==> src/rtl/iir_sample_feeder.sv <==
// iir_sample_feeder: reads a block of signed samples from a synchronous-read memory and streams them
//   to the IIR cascade input one at a time, with a programmable idle gap after each accepted sample.
// Latency: start edge N -> data_in_valid at edge N+2; with in_ready high the sample period is interval+3.
// Backpressure: data_in/addr are held with data_in_valid high until in_ready; no memory read is issued
//   while a sample is waiting to be accepted.
//
// Optional build macro: FEEDER_FLUSH_EN appends FLUSH_LEN zero samples after the last memory sample.
//
// Ports:
//   clk, rst             single rising-edge clock, asynchronous active-high reset
//   start                begins a block; only looked at while idle
//   sample_count         samples per block, latched at start (0 or above 2^ADDR_W means full depth)
//   interval             idle cycles after each transfer, latched at start
//   mem_rd_en/mem_addr   read strobe and address to the sample memory
//   mem_rd_data          memory data, valid the cycle after mem_rd_en
//   data_in/addr         presented sample and its memory index
//   data_in_valid        sample valid; in_ready is the cascade's pipeline enable
//   busy                 high from start acceptance until the feeder is idle again
//   feed_done            one-cycle pulse when the block is complete

module iir_sample_feeder #(
    parameter int DATA_W    = 24,
    parameter int ADDR_W    = 11,
    parameter int FLUSH_LEN = 16
) (
    input  logic              clk,
    input  logic              rst,
    input  logic              start,
    input  logic [ADDR_W:0]   sample_count,
    input  logic [7:0]        interval,
    output logic              mem_rd_en,
    output logic [ADDR_W-1:0] mem_addr,
    input  logic [DATA_W-1:0] mem_rd_data,
    output logic [DATA_W-1:0] data_in,
    output logic              data_in_valid,
    input  logic              in_ready,
    output logic [ADDR_W-1:0] addr,
    output logic              busy,
    output logic              feed_done
);

    typedef enum logic [2:0] {
        S_IDLE    = 3'd0,
        S_FETCH   = 3'd1,
        S_WAIT    = 3'd2,
        S_PRESENT = 3'd3,
        S_GAP     = 3'd4,
        S_DONE    = 3'd5
    } state_t;

    // Full memory depth as a sample count (2^ADDR_W), one bit wider than an address.
    localparam logic [ADDR_W:0] DEPTH_C = {1'b1, {ADDR_W{1'b0}}};

    state_t            state_q, state_d;
    logic [ADDR_W-1:0] index_q, index_d;
    logic [ADDR_W-1:0] last_idx_q, last_idx_d;
    logic [7:0]        interval_q, interval_d;
    logic [7:0]        gap_cnt_q, gap_cnt_d;
    logic [DATA_W-1:0] data_q, data_d;
    logic [ADDR_W-1:0] addr_q, addr_d;

    // Index of the final sample of the block being started. Out-of-range
    // counts collapse to the full memory. A count of exactly DEPTH has zero
    // low bits, and the modular subtraction yields the all-ones last index.
    logic [ADDR_W-1:0] start_last_idx;

    always_comb begin
        if ((sample_count == '0) || (sample_count > DEPTH_C)) begin
            start_last_idx = '1;
        end else begin
            start_last_idx = sample_count[ADDR_W-1:0] - 1'b1;
        end
    end

    // After an accepted sample that is not the last, either idle for the
    // programmed gap or go straight to the next fetch.
    state_t after_xfer;

    always_comb begin
        after_xfer = (interval_q != 8'd0) ? S_GAP : S_FETCH;
    end

`ifdef FEEDER_FLUSH_EN
    localparam int FLUSH_W = (FLUSH_LEN > 1) ? $clog2(FLUSH_LEN) : 1;
    localparam logic [FLUSH_W-1:0] FLUSH_LAST = FLUSH_W'(FLUSH_LEN - 1);

    // flush_q marks the zero-sample tail; flush_cnt_q indexes the zero
    // sample currently in flight.
    logic               flush_q, flush_d;
    logic [FLUSH_W-1:0] flush_cnt_q, flush_cnt_d;
`else
    // FLUSH_LEN only shapes the zero-sample tail, which this build omits.
    if (FLUSH_LEN < 0) begin : g_flush_len_unused
    end
`endif

    // ------------------------------------------------------------------
    // Next-state and output decode
    // ------------------------------------------------------------------
    always_comb begin
        state_d    = state_q;
        index_d    = index_q;
        last_idx_d = last_idx_q;
        interval_d = interval_q;
        gap_cnt_d  = gap_cnt_q;
        data_d     = data_q;
        addr_d     = addr_q;
        mem_rd_en  = 1'b0;
`ifdef FEEDER_FLUSH_EN
        flush_d     = flush_q;
        flush_cnt_d = flush_cnt_q;
`endif

        case (state_q)
            S_IDLE: begin
                if (start) begin
                    last_idx_d = start_last_idx;
                    interval_d = interval;
                    index_d    = '0;
`ifdef FEEDER_FLUSH_EN
                    flush_d     = 1'b0;
                    flush_cnt_d = '0;
`endif
                    state_d    = S_FETCH;
                end
            end

            S_FETCH: begin
`ifdef FEEDER_FLUSH_EN
                // Zero samples need no memory access.
                mem_rd_en = ~flush_q;
`else
                mem_rd_en = 1'b1;
`endif
                state_d = S_WAIT;
            end

            S_WAIT: begin
                // Read data arrives this cycle; capture it so it stays stable
                // for however long the cascade stalls.
`ifdef FEEDER_FLUSH_EN
                data_d = flush_q ? '0 : mem_rd_data;
`else
                data_d = mem_rd_data;
`endif
                addr_d  = index_q;
                state_d = S_PRESENT;
            end

            S_PRESENT: begin
                if (in_ready) begin
                    gap_cnt_d = interval_q;
`ifdef FEEDER_FLUSH_EN
                    if (flush_q) begin
                        if (flush_cnt_q == FLUSH_LAST) begin
                            state_d = S_DONE;
                        end else begin
                            flush_cnt_d = flush_cnt_q + 1'b1;
                            state_d     = after_xfer;
                        end
                    end else if (index_q != last_idx_q) begin
                        index_d = index_q + 1'b1;
                        state_d = after_xfer;
                    end else if (FLUSH_LEN > 0) begin
                        // Last memory sample accepted: index stays put so addr
                        // keeps reporting it through the tail.
                        flush_d     = 1'b1;
                        flush_cnt_d = '0;
                        state_d     = after_xfer;
                    end else begin
                        state_d = S_DONE;
                    end
`else
                    if (index_q != last_idx_q) begin
                        index_d = index_q + 1'b1;
                        state_d = after_xfer;
                    end else begin
                        state_d = S_DONE;
                    end
`endif
                end
            end

            S_GAP: begin
                // Entered with gap_cnt_q = interval (>0); leaves after that
                // many cycles.
                if (gap_cnt_q <= 8'd1) begin
                    state_d = S_FETCH;
                end else begin
                    gap_cnt_d = gap_cnt_q - 8'd1;
                end
            end

            S_DONE: begin
                state_d = S_IDLE;
            end

            default: begin
                state_d = S_IDLE;
            end
        endcase
    end

    // ------------------------------------------------------------------
    // State registers
    // ------------------------------------------------------------------
    always_ff @(posedge clk or posedge rst) begin
        if (rst) begin
            state_q    <= S_IDLE;
            index_q    <= '0;
            last_idx_q <= '0;
            interval_q <= '0;
            gap_cnt_q  <= '0;
            data_q     <= '0;
            addr_q     <= '0;
        end else begin
            state_q    <= state_d;
            index_q    <= index_d;
            last_idx_q <= last_idx_d;
            interval_q <= interval_d;
            gap_cnt_q  <= gap_cnt_d;
            data_q     <= data_d;
            addr_q     <= addr_d;
        end
    end

`ifdef FEEDER_FLUSH_EN
    always_ff @(posedge clk or posedge rst) begin
        if (rst) begin
            flush_q     <= 1'b0;
            flush_cnt_q <= '0;
        end else begin
            flush_q     <= flush_d;
            flush_cnt_q <= flush_cnt_d;
        end
    end
`endif

    // ------------------------------------------------------------------
    // Outputs: all decoded from registered state, so they are glitch-free
    // and return to zero as soon as reset asserts.
    // ------------------------------------------------------------------
    assign mem_addr      = index_q;
    assign data_in       = data_q;
    assign addr          = addr_q;
    assign data_in_valid = (state_q == S_PRESENT);
    assign busy          = (state_q != S_IDLE);
    assign feed_done     = (state_q == S_DONE);

endmodule

==> config.mk <==
export PLATFORM = asap7
export DESIGN_NAME = iir_sample_feeder
export DESIGN_NICKNAME = d
export VERILOG_FILES = /design/src/rtl/iir_sample_feeder.sv
export SDC_FILE = /design/constraint.sdc
export NUM_CORES = 1
export LEC_CHECK = 0
export BUFFER_PORTS_ARGS = -buffer_cell BUFx2_ASAP7_75t_R
export CORE_ASPECT_RATIO = 1.2
export CORE_UTILIZATION = 35
export CORNER = WC
export DETAILED_ROUTE_END_ITERATION = 16
export PLACE_DENSITY = 0.59
export SLEW_MARGIN = 20
export SYNTH_ARGS = -nofsm -noshare
export SYNTH_HDL_FRONTEND = slang
export SYNTH_SLANG_ARGS = --single-unit
export TNS_END_PERCENT = 100
==> constraint.sdc <==
# times in ps, capacitances in fF
create_clock -name clk -period 600 [get_ports clk]
set_input_delay 90 -clock clk [delete_from_list [all_inputs] [get_ports clk]]
set_output_delay 90 -clock clk [all_outputs]
set_load 1 [all_outputs]
Yosys cells after proc, flatten, opt, wreduce, memory -nomap -nowiden --
Index checks and enable logic that the tools add are counted.
Cells by class: div/mod/pow operators 0, add/subtract/negate cells 3, $mul 0, bitwise logic cells 0, eq/ne operators 11, mux-type cells 15, $lt $le $gt $ge 2, shifts and indexed selects 0, reductions and logical operators 11
Operators by type and width (count):
- two-way mux 11 bit | 4
- one-hot mux 11 bit (2 select lines) | 1
- two-way mux 8 bit | 2
- one-hot mux 8 bit (2 select lines) | 1
- two-way mux 3 bit | 5
- one-hot mux 3 bit (5 select lines) | 1
- > comparator 12 bit, second input constant | 1
- logical NOT 12 bit | 1
- adder 11 x 1 -> 11 bit, second input constant | 1
- inequality test 11 bit | 1
- subtractor 11 x 1 -> 11 bit, second input constant | 1
- <= comparator 8 x 1 -> 1 bit, second input constant | 1
- nonzero test 8 bit | 1
- subtractor 8 x 1 -> 8 bit, second input constant | 1
- == test 3 x 2 -> 1 bit, second input constant | 2
- == test 3 bit, second input constant | 2
- inequality test 2 bit, second input constant | 3
- AND reduction 3 bit | 2
- inequality test 2 x 1 -> 1 bit, second input constant | 2
- AND reduction 4 bit | 1
- nonzero test 2 bit | 2
- == test 3 x 1 -> 1 bit, second input constant | 1
- logical NOT 3 bit | 1
- nonzero test 3 bit | 1
- 3 further kinds | 3
Word-level totals: input port bits 48, flip-flop bits (word level) 76, memories 0, memory bits (read-only) 0, latch bits 0, RAM bits 0

Logic depth before layout (Yosys ltp) --
Gate-level depths: netlist of run 1.
depth after elaboration 5, mapped depth 9

Worst setup path after synthesis of run 1 --
Ideal clock, no wire load.
path kind reg-to-reg, start register state_q[2], end register index_q[2], in the netlist mem_addr[2], clock period less this slack 457.0 ps, arrival 424.0 ps, setup time 33.0 ps, cell stages (with the launch flop) 10, setup slack 143.0 ps, cells stage by stage DFFASRHQNx1 > BUFx6f > AND3x1 > BUFx6f > OR4x1 > OR3x2 > NAND2x2 > BUFx6f > AO32x1 > BUFx3
On the way: cells in the longest elaborated chain, start to end 3
RTL lines:
- from (decl) | RTL line 54 | state_t state_q, state_d;
- from (signal assigned) | RTL line 217 | state_q <= state_d;
- == test 3 x 2 -> 1 bit or logical NOT 3 bit (tied branches) | RTL line 114 | case (state_q)
- inequality test 2 x 1 -> 1 bit (no source line) (tied with other cells)
- AND reduction 4 bit (no source line)
- to (signal assigned) | RTL line 218 | index_q <= index_d;
- to (decl) | RTL line 55 | logic [ADDR_W-1:0] index_q, index_d;
Parallel ways exist; a longest one is shown, timed or not. A chain may end at the register's enable or synchronous reset.

Worst setup path in the final report of run 1 --
start register state_q[1], end output busy
On the way: cells in the longest elaborated chain, start to end 1
RTL lines:
- nonzero test 3 bit | RTL line 247 | assign busy = (state_q != S_IDLE);
- to (decl) | RTL line 38 | output logic busy,
No other way between the ends.

==> results.md, run 1 <==
* Beginning of the critical path: state_q[1]$_DFFE_PP0P_
* CP delay by family, top: flip-flops
* Status: finished, final reports clean
* DR vias at 4336
* Final Hold Fails at 0
* Worst min-delay path category: in2async
* Relative slew slack at 37.7%
* Gr usage total at 6.75%
* Mean post-synth cell area at 0.145 sq um
* H-tree depth at 3
* Crit-path cells: AND3x1 > BUFx2 > INVx1 > BUFx2
* Post-synth top area share at 48.1%
* CTS tree: built
* Total power at 597 uW
* Worst r2r src: state_q[1]$_DFFE_PP0P_
* Worst Max-Slew Pin Slew at 199 ps
* Initial Utilization at 35.9%
* Max cap viols at 0
* Syn. warnings at 1
* R2r setup slk at 138 ps
* GPL Wtd Cong at 0.561
* Rows at 52
* Die Y at 16.3 um
* Main synth FF type: DFFASRHQNx1
* Post-DP HPWL at 931 um
* Max-slew violation count at 0
* CTS buffer count at 9
* Power density cells at 8050 nW/um^2
* Total I/O pin count at 98
* Slowest CP cell: DFFASRHQNx1
* Crit. path cell count at 4
* DR DRC count at 0
* Register area share after synthesis at 48.1%
* Clock slew at reported path FFs at 34 ps
* RSZ-0062 raised after global routing: no
* Worst Setup EP: busy
* Largest area contributor in the netlist: DFFASRHQNx1
* Detailed Route Iter0 Violations at 95
* DR vias/cell at 6.28
* FF-to-FF End: gap_cnt_q[2]$_DFFE_PP0P_
* Wire per inst at 1.80 um
* Synth Register Bits at 76
* Leak at 0.697 uW
* Synth cell count leaders: DFFASRHQNx1 (76), INVx1 (62), OA21x2 (47), OR3x1 (45), BUFx2 (19)
* Crit Path Category: reg2out
* Tmin final at 496 ps
* Max Freq at 2020 MHz
* DRT antenna net count at 0
* I/O Buffers at 97
* Ys async rst share at 100%
* Gr ovfl total at 0
* Ant. Diodes at 0
* Post-CTS Hold Buffers at 0
* Period utilisation layout at 82.7%
* Worst Setup Start Kind: register
* Post-Synthesis Cells at 413
* DRT M2 WL at 509 um
* Final setup fails at 0
* Core Area at 167 sq um
* Largest net degree at the start of global routing at 56
* Top cells by area, synth: DFFASRHQNx1 (48%), OA21x2 (8.0%), OR3x1 (6.6%), XOR2x2 (4.8%), INVx1 (4.5%)
* Crit. End Element: primary output
* CTS resizes at 0
* CP bufs+invs at 3
* Distinct cell type count after synthesis at 37
* Max incr delay on CP at 141 ps
* Clk Latency, worst-skew pair at 94 ps
* Drt first pass iters at 4
* Clk root buf: BUFx4
* Final #Nets at 629
* CTS Buffer Depth at 2
* Clk_skew at 6.72 ps
* Data arrival time of the worst path at 406 ps
* Max VDD drop at 0.00192 V
* Setup TNS at 0 ps
* DR WL M3 at 582 um
* Die W at 13.9 um
* Share of cells above drive strength 1 at 37.9%
* Vias in the first global route at 3964
* CTS Sinks at 76
* Critical Path RT at 510 ps
* First-pass GRT wire length at 1.98 mm
* Post-CTS setup buffer count at 0
* Crit path max fanout at 9
* Reg2reg path depth at 5
* Most common cell on crit path: BUFx2
* Die area at 228 sq um
* Synth-to-layout area growth at 23.9%
* Total wire length at 1.24 mm
* Length of routed M4 wiring at 113 um
* Count leader, synth: DFFASRHQNx1
* Synth Cell Area at 59.9 sq um
per-layer routing:
metal  share of wire [%]  GRT usage, %
M2                    41          15.8
M3                    47          12.6
M4                   9.1          2.55
M5                   2.7          2.25
M6                     0             0
M7                     0             0
worst min path at each step:
stage	to	slack [ps]
after floorplan	last_idx_q[1]$_DFFE_PP0P_	83
after global placement	last_idx_q[7]$_DFFE_PP0P_	87
after detailed placement	last_idx_q[7]$_DFFE_PP0P_	88
after CTS	interval_q[4]$_DFFE_PP0P_	21
after global routing	data_in[15]$_DFFE_PP0P_	2
final	data_in[9]$_DFFE_PP0P_	11
layout make-up:
cell class / instances / area, sq um
tie cells: 76 / 3.32
clock buffers: 12 / 1.47
multi-input cells: 249 / 26.2
repair buffers: 106 / 8.15
clock inverters: 4 / 0.365
inverters: 63 / 2.80
fillers: 880 / 92.6
flip-flops and latches: 76 / 28.8
well taps: 104 / 3.03
report_power, final:
| part | switching [uW] | internal, uW |
|---|---|---|
| sequential | 33.6 | 191 |
| combinational | 140 | 151 |
| clock | 42.1 | 38.2 |
cell families (layout without fill, tap and decap cells):
logic type,count (synthesis),count (layout),synth area share (%)
AND/OR/NAND/NOR,123,123,18.9
flip-flops,76,76,48.1
XOR/XNOR,19,19,5.09
AO/OA/AOI/OAI,107,107,19.8
buffers and inverters,87,185,8.01
other,1,76,0.0731
placed cells by master, fill, tap and decap left out, drive strengths merged:
cell type  Yosys  routed
OR4            9       9
OR2            5       5
OA22           1       1
TIEHI          1      76
XNOR2          1       1
AO22           2       2
NAND2         15      15
AOI22         11      11
AO21          18      18
OR3           46      46
OAI22          2       2
AOI211         1       1
AO32           6       6
OA21          47      47
DFFASRHQN     76      76
AND4           5       5
OR5            2       2
AOI21          4       4
AND5           3       3
OA211          7       7
AO221          3       3
NOR2          12      12
BUF           24     118
AND3          12      12
XOR2          18      18
OAI21          5       5
INV           63      67
AND2          14      14
flip-flops by register name (all words and copies together), names as in the netlist:
name	cells
addr	11
data_in	24
gap_cnt_q	8
interval_q	8
last_idx_q	11
mem_addr	11
state_q	3
worst register-to-register path: stages (launching register included):
cell,delay (ps)
DFFASRHQNx1,144
NAND2x1,73
AOI211x1,60
OR2x2,85
OA21x2,44
OAI22x1,21
per-stage QoR:
| step | setup slack [ps] | instance area, sq um | hold slack (ps) | utilization [%] | std cells |
|---|---|---|---|---|---|
| 5_1_grt | 83.0 | 74.2 | 2.24 | 44.5 | 690 |
| 2_1_floorplan | 143 | 63.1 | 83.3 | - | 488 |
| 4_1_cts | 100 | 73.6 | 21.5 | 44.1 | 688 |
| 6_report | 104 | 74.2 | 11.2 | 44.5 | 690 |
| 3_5_place_dp | 146 | 71.8 | 87.5 | 43.0 | 672 |
| 3_3_place_gp | 150 | 71.8 | 86.9 | 43.0 | 672 |
Note: power is estimated with default switching activity, not from simulation.
==> run 2: changes to the inputs <==
Clock period 600 ps to 480 ps, I/O delays scaled along.
==> results.md, run 2 (synthesis gave the netlist of run 1 again) <==
* Clk Latency, worst-skew pair at 93 ps (about the same)
* Final setup fails at 0 (unchanged)
* Max VDD drop at 0.00265 V (+38%)
* Largest net degree at the start of global routing at 43 (-23%)
* Total wire length at 1.25 mm (+0.65%)
* Die W at 13.9 um (unchanged)
* Clk pwr share at 12.8% (-0.7 points)
* Wire per inst at 1.79 um (-0.65%)
* Synth-to-layout area growth at 24.4%
* RSZ-0062 raised after global routing: no
* Crit Path Category: reg2reg
* Max Freq at 2230 MHz
* Power density cells at 10000 nW/um^2 (+25%)
* Total power at 748 uW (+25%)
* Hold path depth at 2
* Gr usage total at 6.79% (+0.041 points)
* Clk root buf: BUFx4
* Vias in the first global route at 4073 (+2.7%)
* CTS buffer count at 9 (unchanged)
* Initial Utilization at 35.9% (unchanged)
* Setup TNS at 0 ps (unchanged)
* Rows at 52 (unchanged)
* Leak at 0.700 uW (+0.40%)
* Drt first pass iters at 4 (unchanged)
* Crit. End Element: register
* Ant. Diodes at 0 (unchanged)
* Post-DP HPWL at 935 um (+0.52%)
* Detailed Route Iter0 Violations at 130 (+37%)
* Final #Nets at 639 (+1.6%)
* Max cap viols at 0 (unchanged)
* Hold Crit Start: interval[1]
* Relative slew slack at 39.3% (+1.7 points)
* Worst min-delay path category: in2reg
* Status: finished, final reports clean
* DR vias at 4406 (+1.6%)
* Most common cell after layout, fill and taps aside: BUFx2
* Gate power share at 50.4% (+1.6 points)
* Die Y at 16.3 um (unchanged)
* Period utilisation layout at 93.5%
* Tmin final at 449 ps
* Hold endpoint: interval_q[1]$_DFFE_PP0P_
* Critical Path RT at 546 ps (+36 ps)
* R2r setup slk at 31 ps (-106 ps)
* Sw power at 268 uW (+24%)
* Worst Max-Slew Pin Slew at 194 ps (-5.37 ps)
* Gr ovfl total at 0 (unchanged)
* Total I/O pin count at 98 (unchanged)
* CTS Sinks at 76 (unchanged)
* DR DRC count at 0 (unchanged)
* Clk_skew at 6.29 ps (-0.430 ps)
* DRT antenna net count at 0 (unchanged)
* FF-to-FF End: mem_addr[10]$_DFFE_PP0P_
* Clock slew at reported path FFs at 35 ps (about the same)
* H-tree depth at 3 (unchanged)
* Max-slew violation count at 0 (unchanged)
* Worst Setup Start Kind: register
* Final Hold Fails at 0 (unchanged)
* Highest-count cells in the layout ignoring fill and taps: BUFx2 (113), DFFASRHQNx1 (76), TIEHIx1 (76), INVx1 (61), OA21x2 (47)
* GPL Wtd Cong at 0.562 (about the same)
* Core Area at 167 sq um (unchanged)
* Sequential Power Share at 36.8% (-0.9 points)
* Share of cells above drive strength 1 at 39.0% (+1.1 points)
* Data arrival time of the worst path at 515 ps (+109 ps)
* First-pass GRT wire length at 1.98 mm (+0.30%)
* Pint at 480 uW (+26%)
* Worst r2r src: mem_addr[3]$_DFFE_PP0P_
* CTS Buffer Depth at 2 (unchanged)
* Reg2reg path depth at 5 (unchanged)
* Switching share of power at 35.8% (-0.30 points)
* Crit path max fanout at 5 (-4)
* CTS tree: built
* Max reg flops at 24 (unchanged)
* I/O Buffers at 97 (unchanged)
* DR vias/cell at 6.30 (+0.31%)
* Die area at 228 sq um (unchanged)
## run 2: routing by layer
layer	wire (um)	part of all wire, %	GRT usage [%]	vias to the layer above
M7	0	0	0	-
M6	0	0	0	0
M5	38	3.0	2.28	0
M4	117	9.4	2.81	48
M3	582	47	13.0	236
M2	509	41	15.3	2439
M1	-	-	-	1683
## run 2: how the worst max path moves through the flow
stage | endpoint | slack [ps] | depth (start not counted) | startpoint
2_1_floorplan | mem_addr[2]$_DFFE_PP0P_ | 23 | 9 | state_q[2]$_DFFE_PP0P_
3_3_place_gp | mem_addr[10]$_DFFE_PP0P_ | 38 | 5 | mem_addr[3]$_DFFE_PP0P_
3_5_place_dp | mem_addr[10]$_DFFE_PP0P_ | 33 | 5 | mem_addr[3]$_DFFE_PP0P_
4_1_cts | data_in_valid | 15 | 4 | state_q[1]$_DFFE_PP0P_
5_1_grt | busy | 10 | 4 | state_q[0]$_DFFE_PP0P_
6_report | mem_addr[10]$_DFFE_PP0P_ | 31 | 5 | mem_addr[3]$_DFFE_PP0P_
## run 2: layout make-up
type | instances | area, sq um
repair buffers | 116 | 8.56
flip-flops and latches | 76 | 28.8
well taps | 104 | 3.03
inverters | 63 | 2.80
tie cells | 76 | 3.32
clock buffers | 12 | 1.47
clock inverters | 3 | 0.233
multi-input cells | 249 | 26.2
fillers | 895 | 92.3
## run 2: critical path: stages, from the launching register on
cell         delay (ps)
DFFASRHQNx1         122
OR5x1               105
OR4x1                83
OR3x1                58
NOR2x1               17
AO221x1              38
## run 2: repair_timing
item                       4_1_cts  5_1_grt
setup buffers                    2        0
hold buffers                     0        2
hold endpoints to repair         0        2
setup endpoints to repair        1        1
gates resized for setup          0        1
## run 2: per-stage QoR
step                      cells  setup slack, ps  hold slack (ps)  cell area (sq um)  util, %
after floorplan             488             23.0             83.3               63.1        -
after global placement      680             37.9             87.7               72.4     43.4
after detailed placement    680             32.7             88.7               72.4     43.4
after CTS                   697             15.1             4.92               74.3     44.5
after global routing        699             10.3           0.0117               74.4     44.6
final                       699             31.2             8.12               74.4     44.6
## run 2: power by group through the flow
stage                     sequential, uW  combinational [uW]  clock (uW)
after floorplan                      276                 307           0
after global placement               280                 370           0
after detailed placement             281                 373           0
after CTS                            276                 378        98.1
after global routing                 279                 397         103
final                                276                 377        95.9
==> run 3: changes to the inputs <==
--- a/config.mk
+++ b/config.mk
@@ -12,2 +12,3 @@
 export DETAILED_ROUTE_END_ITERATION = 16
+export GPL_ROUTABILITY_DRIVEN = 0
 export PLACE_DENSITY = 0.59
==> constraint.sdc (replaced) <==
# times in ps, capacitances in fF
create_clock -name clk -period 480 [get_ports clk]
set_input_delay 48 -clock clk [delete_from_list [all_inputs] [get_ports clk]]
set_output_delay 48 -clock clk [all_outputs]
set_load 1 [all_outputs]
==> results.md, run 3 (synthesis gave the netlist of run 1 again) <==
* CTS buffer count at 9 (unchanged)
* First-pass GRT wire length at 2.02 mm (+1.8%)
* Most common cell after layout, fill and taps aside: BUFx2
* Die Y at 16.3 um (unchanged)
* Final setup fails at 0 (unchanged)
* Clk root buf: BUFx4
* Worst Max-Slew Pin Slew at 138 ps (-56.5 ps)
* Worst r2r src: mem_addr[3]$_DFFE_PP0P_
* DR DRC count at 0 (unchanged)
* Crit-path cells: XOR2x2 > OR4x1 > OR3x2 > NAND2x2 > AO221x1
* Max Freq at 2200 MHz (-1.2%)
* CTS tree: built
* Hold Crit Start: sample_count[7]
* Rows at 52 (unchanged)
* Final #Nets at 653 (+2.2%)
* Gr ovfl total at 0 (unchanged)
* Slowest CP cell: DFFASRHQNx1
* Max VDD drop at 0.00231 V (-13%)
* FILL cells at 883 (-1.3%)
* DR vias/cell at 6.20 (-1.6%)
* Core Area at 167 sq um (unchanged)
* Status: finished, final reports clean
* Hold path depth at 3 (+1)
* CTS resizes at 0 (unchanged)
* Synth-to-layout area growth at 26.8%
* Largest net degree at the start of global routing at 48 (+12%)
* Worst Setup Start Kind: register
* Clk Latency, worst-skew pair at 94 ps (about the same)
* Gr usage total at 6.89% (+0.11 points)
* Period utilisation layout at 94.6% (+1.1 points)
* Post-CTS Hold Buffers at 13 (+13)
* CTS Sinks at 76 (unchanged)
* Power density cells at 9890 nW/um^2 (-1.5%)
* CTS Buffer Depth at 2 (unchanged)
* Total I/O pin count at 98 (unchanged)
* Max cap viols at 0 (unchanged)
* DRT antenna net count at 0 (unchanged)
* Worst min-delay path category: in2reg
* Hold endpoint: last_idx_q[7]$_DFFE_PP0P_
* Max-slew violation count at 0 (unchanged)
* Ant. Diodes at 0 (unchanged)
* Relative slew slack at 57.0% (+18 points)
* Crit path max fanout at 11 (+6)
* Initial Utilization at 35.9% (unchanged)
* Tmin final at 454 ps (+5.50 ps)
* Data arrival time of the worst path at 520 ps (+5 ps)
* Die W at 13.9 um (unchanged)
* Sequential Area at 28.8 sq um (unchanged)
* Final Hold Fails at 0 (unchanged)
* RSZ-0062 raised after global routing: no
* FF-to-FF End: mem_addr[9]$_DFFE_PP0P_
* Die area at 228 sq um (unchanged)
* I/O Buffers at 97 (unchanged)
* Vias in the first global route at 4137 (+1.6%)
* Layout Utilization at 45.5% (+0.87 points)
* Drt first pass iters at 3 (-1)
* Detailed Route Iter0 Violations at 157 (+21%)
* DR vias at 4427 (+0.48%)
* Post-CTS setup buffer count at 0 (-2)
* Clock slew at reported path FFs at 37 ps (+2 ps)
* Share of cells above drive strength 1 at 40.3% (+1.3 points)
* Max incr delay on CP at 125 ps (+3 ps)
* Reg2reg path depth at 5 (unchanged)
* Leak at 0.723 uW (+3.2%)
* R2r setup slk at 26 ps (-5 ps)
* H-tree depth at 3 (unchanged)
* Wire per inst at 1.76 um (-1.5%)
* Crit. End Element: register
* Setup TNS at 0 ps (unchanged)
* Clk_skew at 6.61 ps (+0.322 ps)
* Crit Path Category: reg2reg
* Highest-count cells in the layout ignoring fill and taps: BUFx2 (126), DFFASRHQNx1 (76), TIEHIx1 (76), INVx1 (61), OA21x2 (47)
* Max reg flops at 24 (unchanged)
* Post-DP HPWL at 948 um (+1.3%)
* Critical Path RT at 546 ps (about the same)
* Area of the multi-input gates at 26.2 sq um (about the same)
* Total wire length at 1.26 mm (+0.64%)
-- run 3: worst max-delay path by stage --
stage	endpoint	depth (start not counted)	start	slack [ps]
after floorplan	mem_addr[2]$_DFFE_PP0P_	9	state_q[2]$_DFFE_PP0P_	23
after global placement	mem_addr[2]$_DFFE_PP0P_	5	mem_addr[3]$_DFFE_PP0P_	38
after detailed placement	mem_addr[7]$_DFFE_PP0P_	5	mem_addr[3]$_DFFE_PP0P_	31
after CTS	gap_cnt_q[6]$_DFFE_PP0P_	5	state_q[1]$_DFFE_PP0P_	27
after global routing	addr[2]$_DFFE_PP0P_	4	state_q[1]$_DFFE_PP0P_	13
final	mem_addr[9]$_DFFE_PP0P_	5	mem_addr[3]$_DFFE_PP0P_	26
-- run 3: layout make-up --
type	count	share of cell area [%]
Clock buffer	12	1.98
Clock inverter	4	0.461
Inverter	63	3.69
Multi-Input combinational cell	249	34.5
Sequential cell	76	38.0
Tap cell	104	4.00
Tie cell	76	4.38
Timing Repair Buffer	130	13.0
-- run 3: through the flow --
step	setup WS [ps]	area [sq um]	total power [uW]	std cells	hold WS (ps)
after detailed placement	31.3	72.4	654	680	88.4
after global routing	12.6	75.9	784	714	1.22
after global placement	38.3	72.4	650	680	87.2
final	25.7	75.9	751	714	4.97
after CTS	27.0	75.2	756	709	0.705
after floorplan	23.0	63.1	582	488	62.8
-- run 3: worst max-delay path, delay by kind of cell, from the launching register on --
family | cells | cell delay (ps)
AND/OR/NAND/NOR | 3 | 192
XOR/XNOR | 1 | 54
AO/OA/AOI/OAI | 1 | 53
flip-flops | 1 | 125
-- run 3: metal layers --
layer / share of wire, % / GRT usage [%] / routed length (um) / vias up
M4: 8.3 / 2.22 / 104 / 39
M5: 3.0 / 2.23 / 38 / 0
M6: 0 / 0 / 0 / 0
M1: - / - / - / 1712
M2: 42 / 16.3 / 526 / 2443
M3: 47 / 13.1 / 586 / 233
M7: 0 / 0 / 0 / -
-- run 3: where the power goes --
part           internal (uW)  total (uW)  leakage (uW)  switching [uW]
combinational            194         373         0.499             179
clock                   48.8         101        0.0323            52.3
sequential               239         277         0.191            37.4
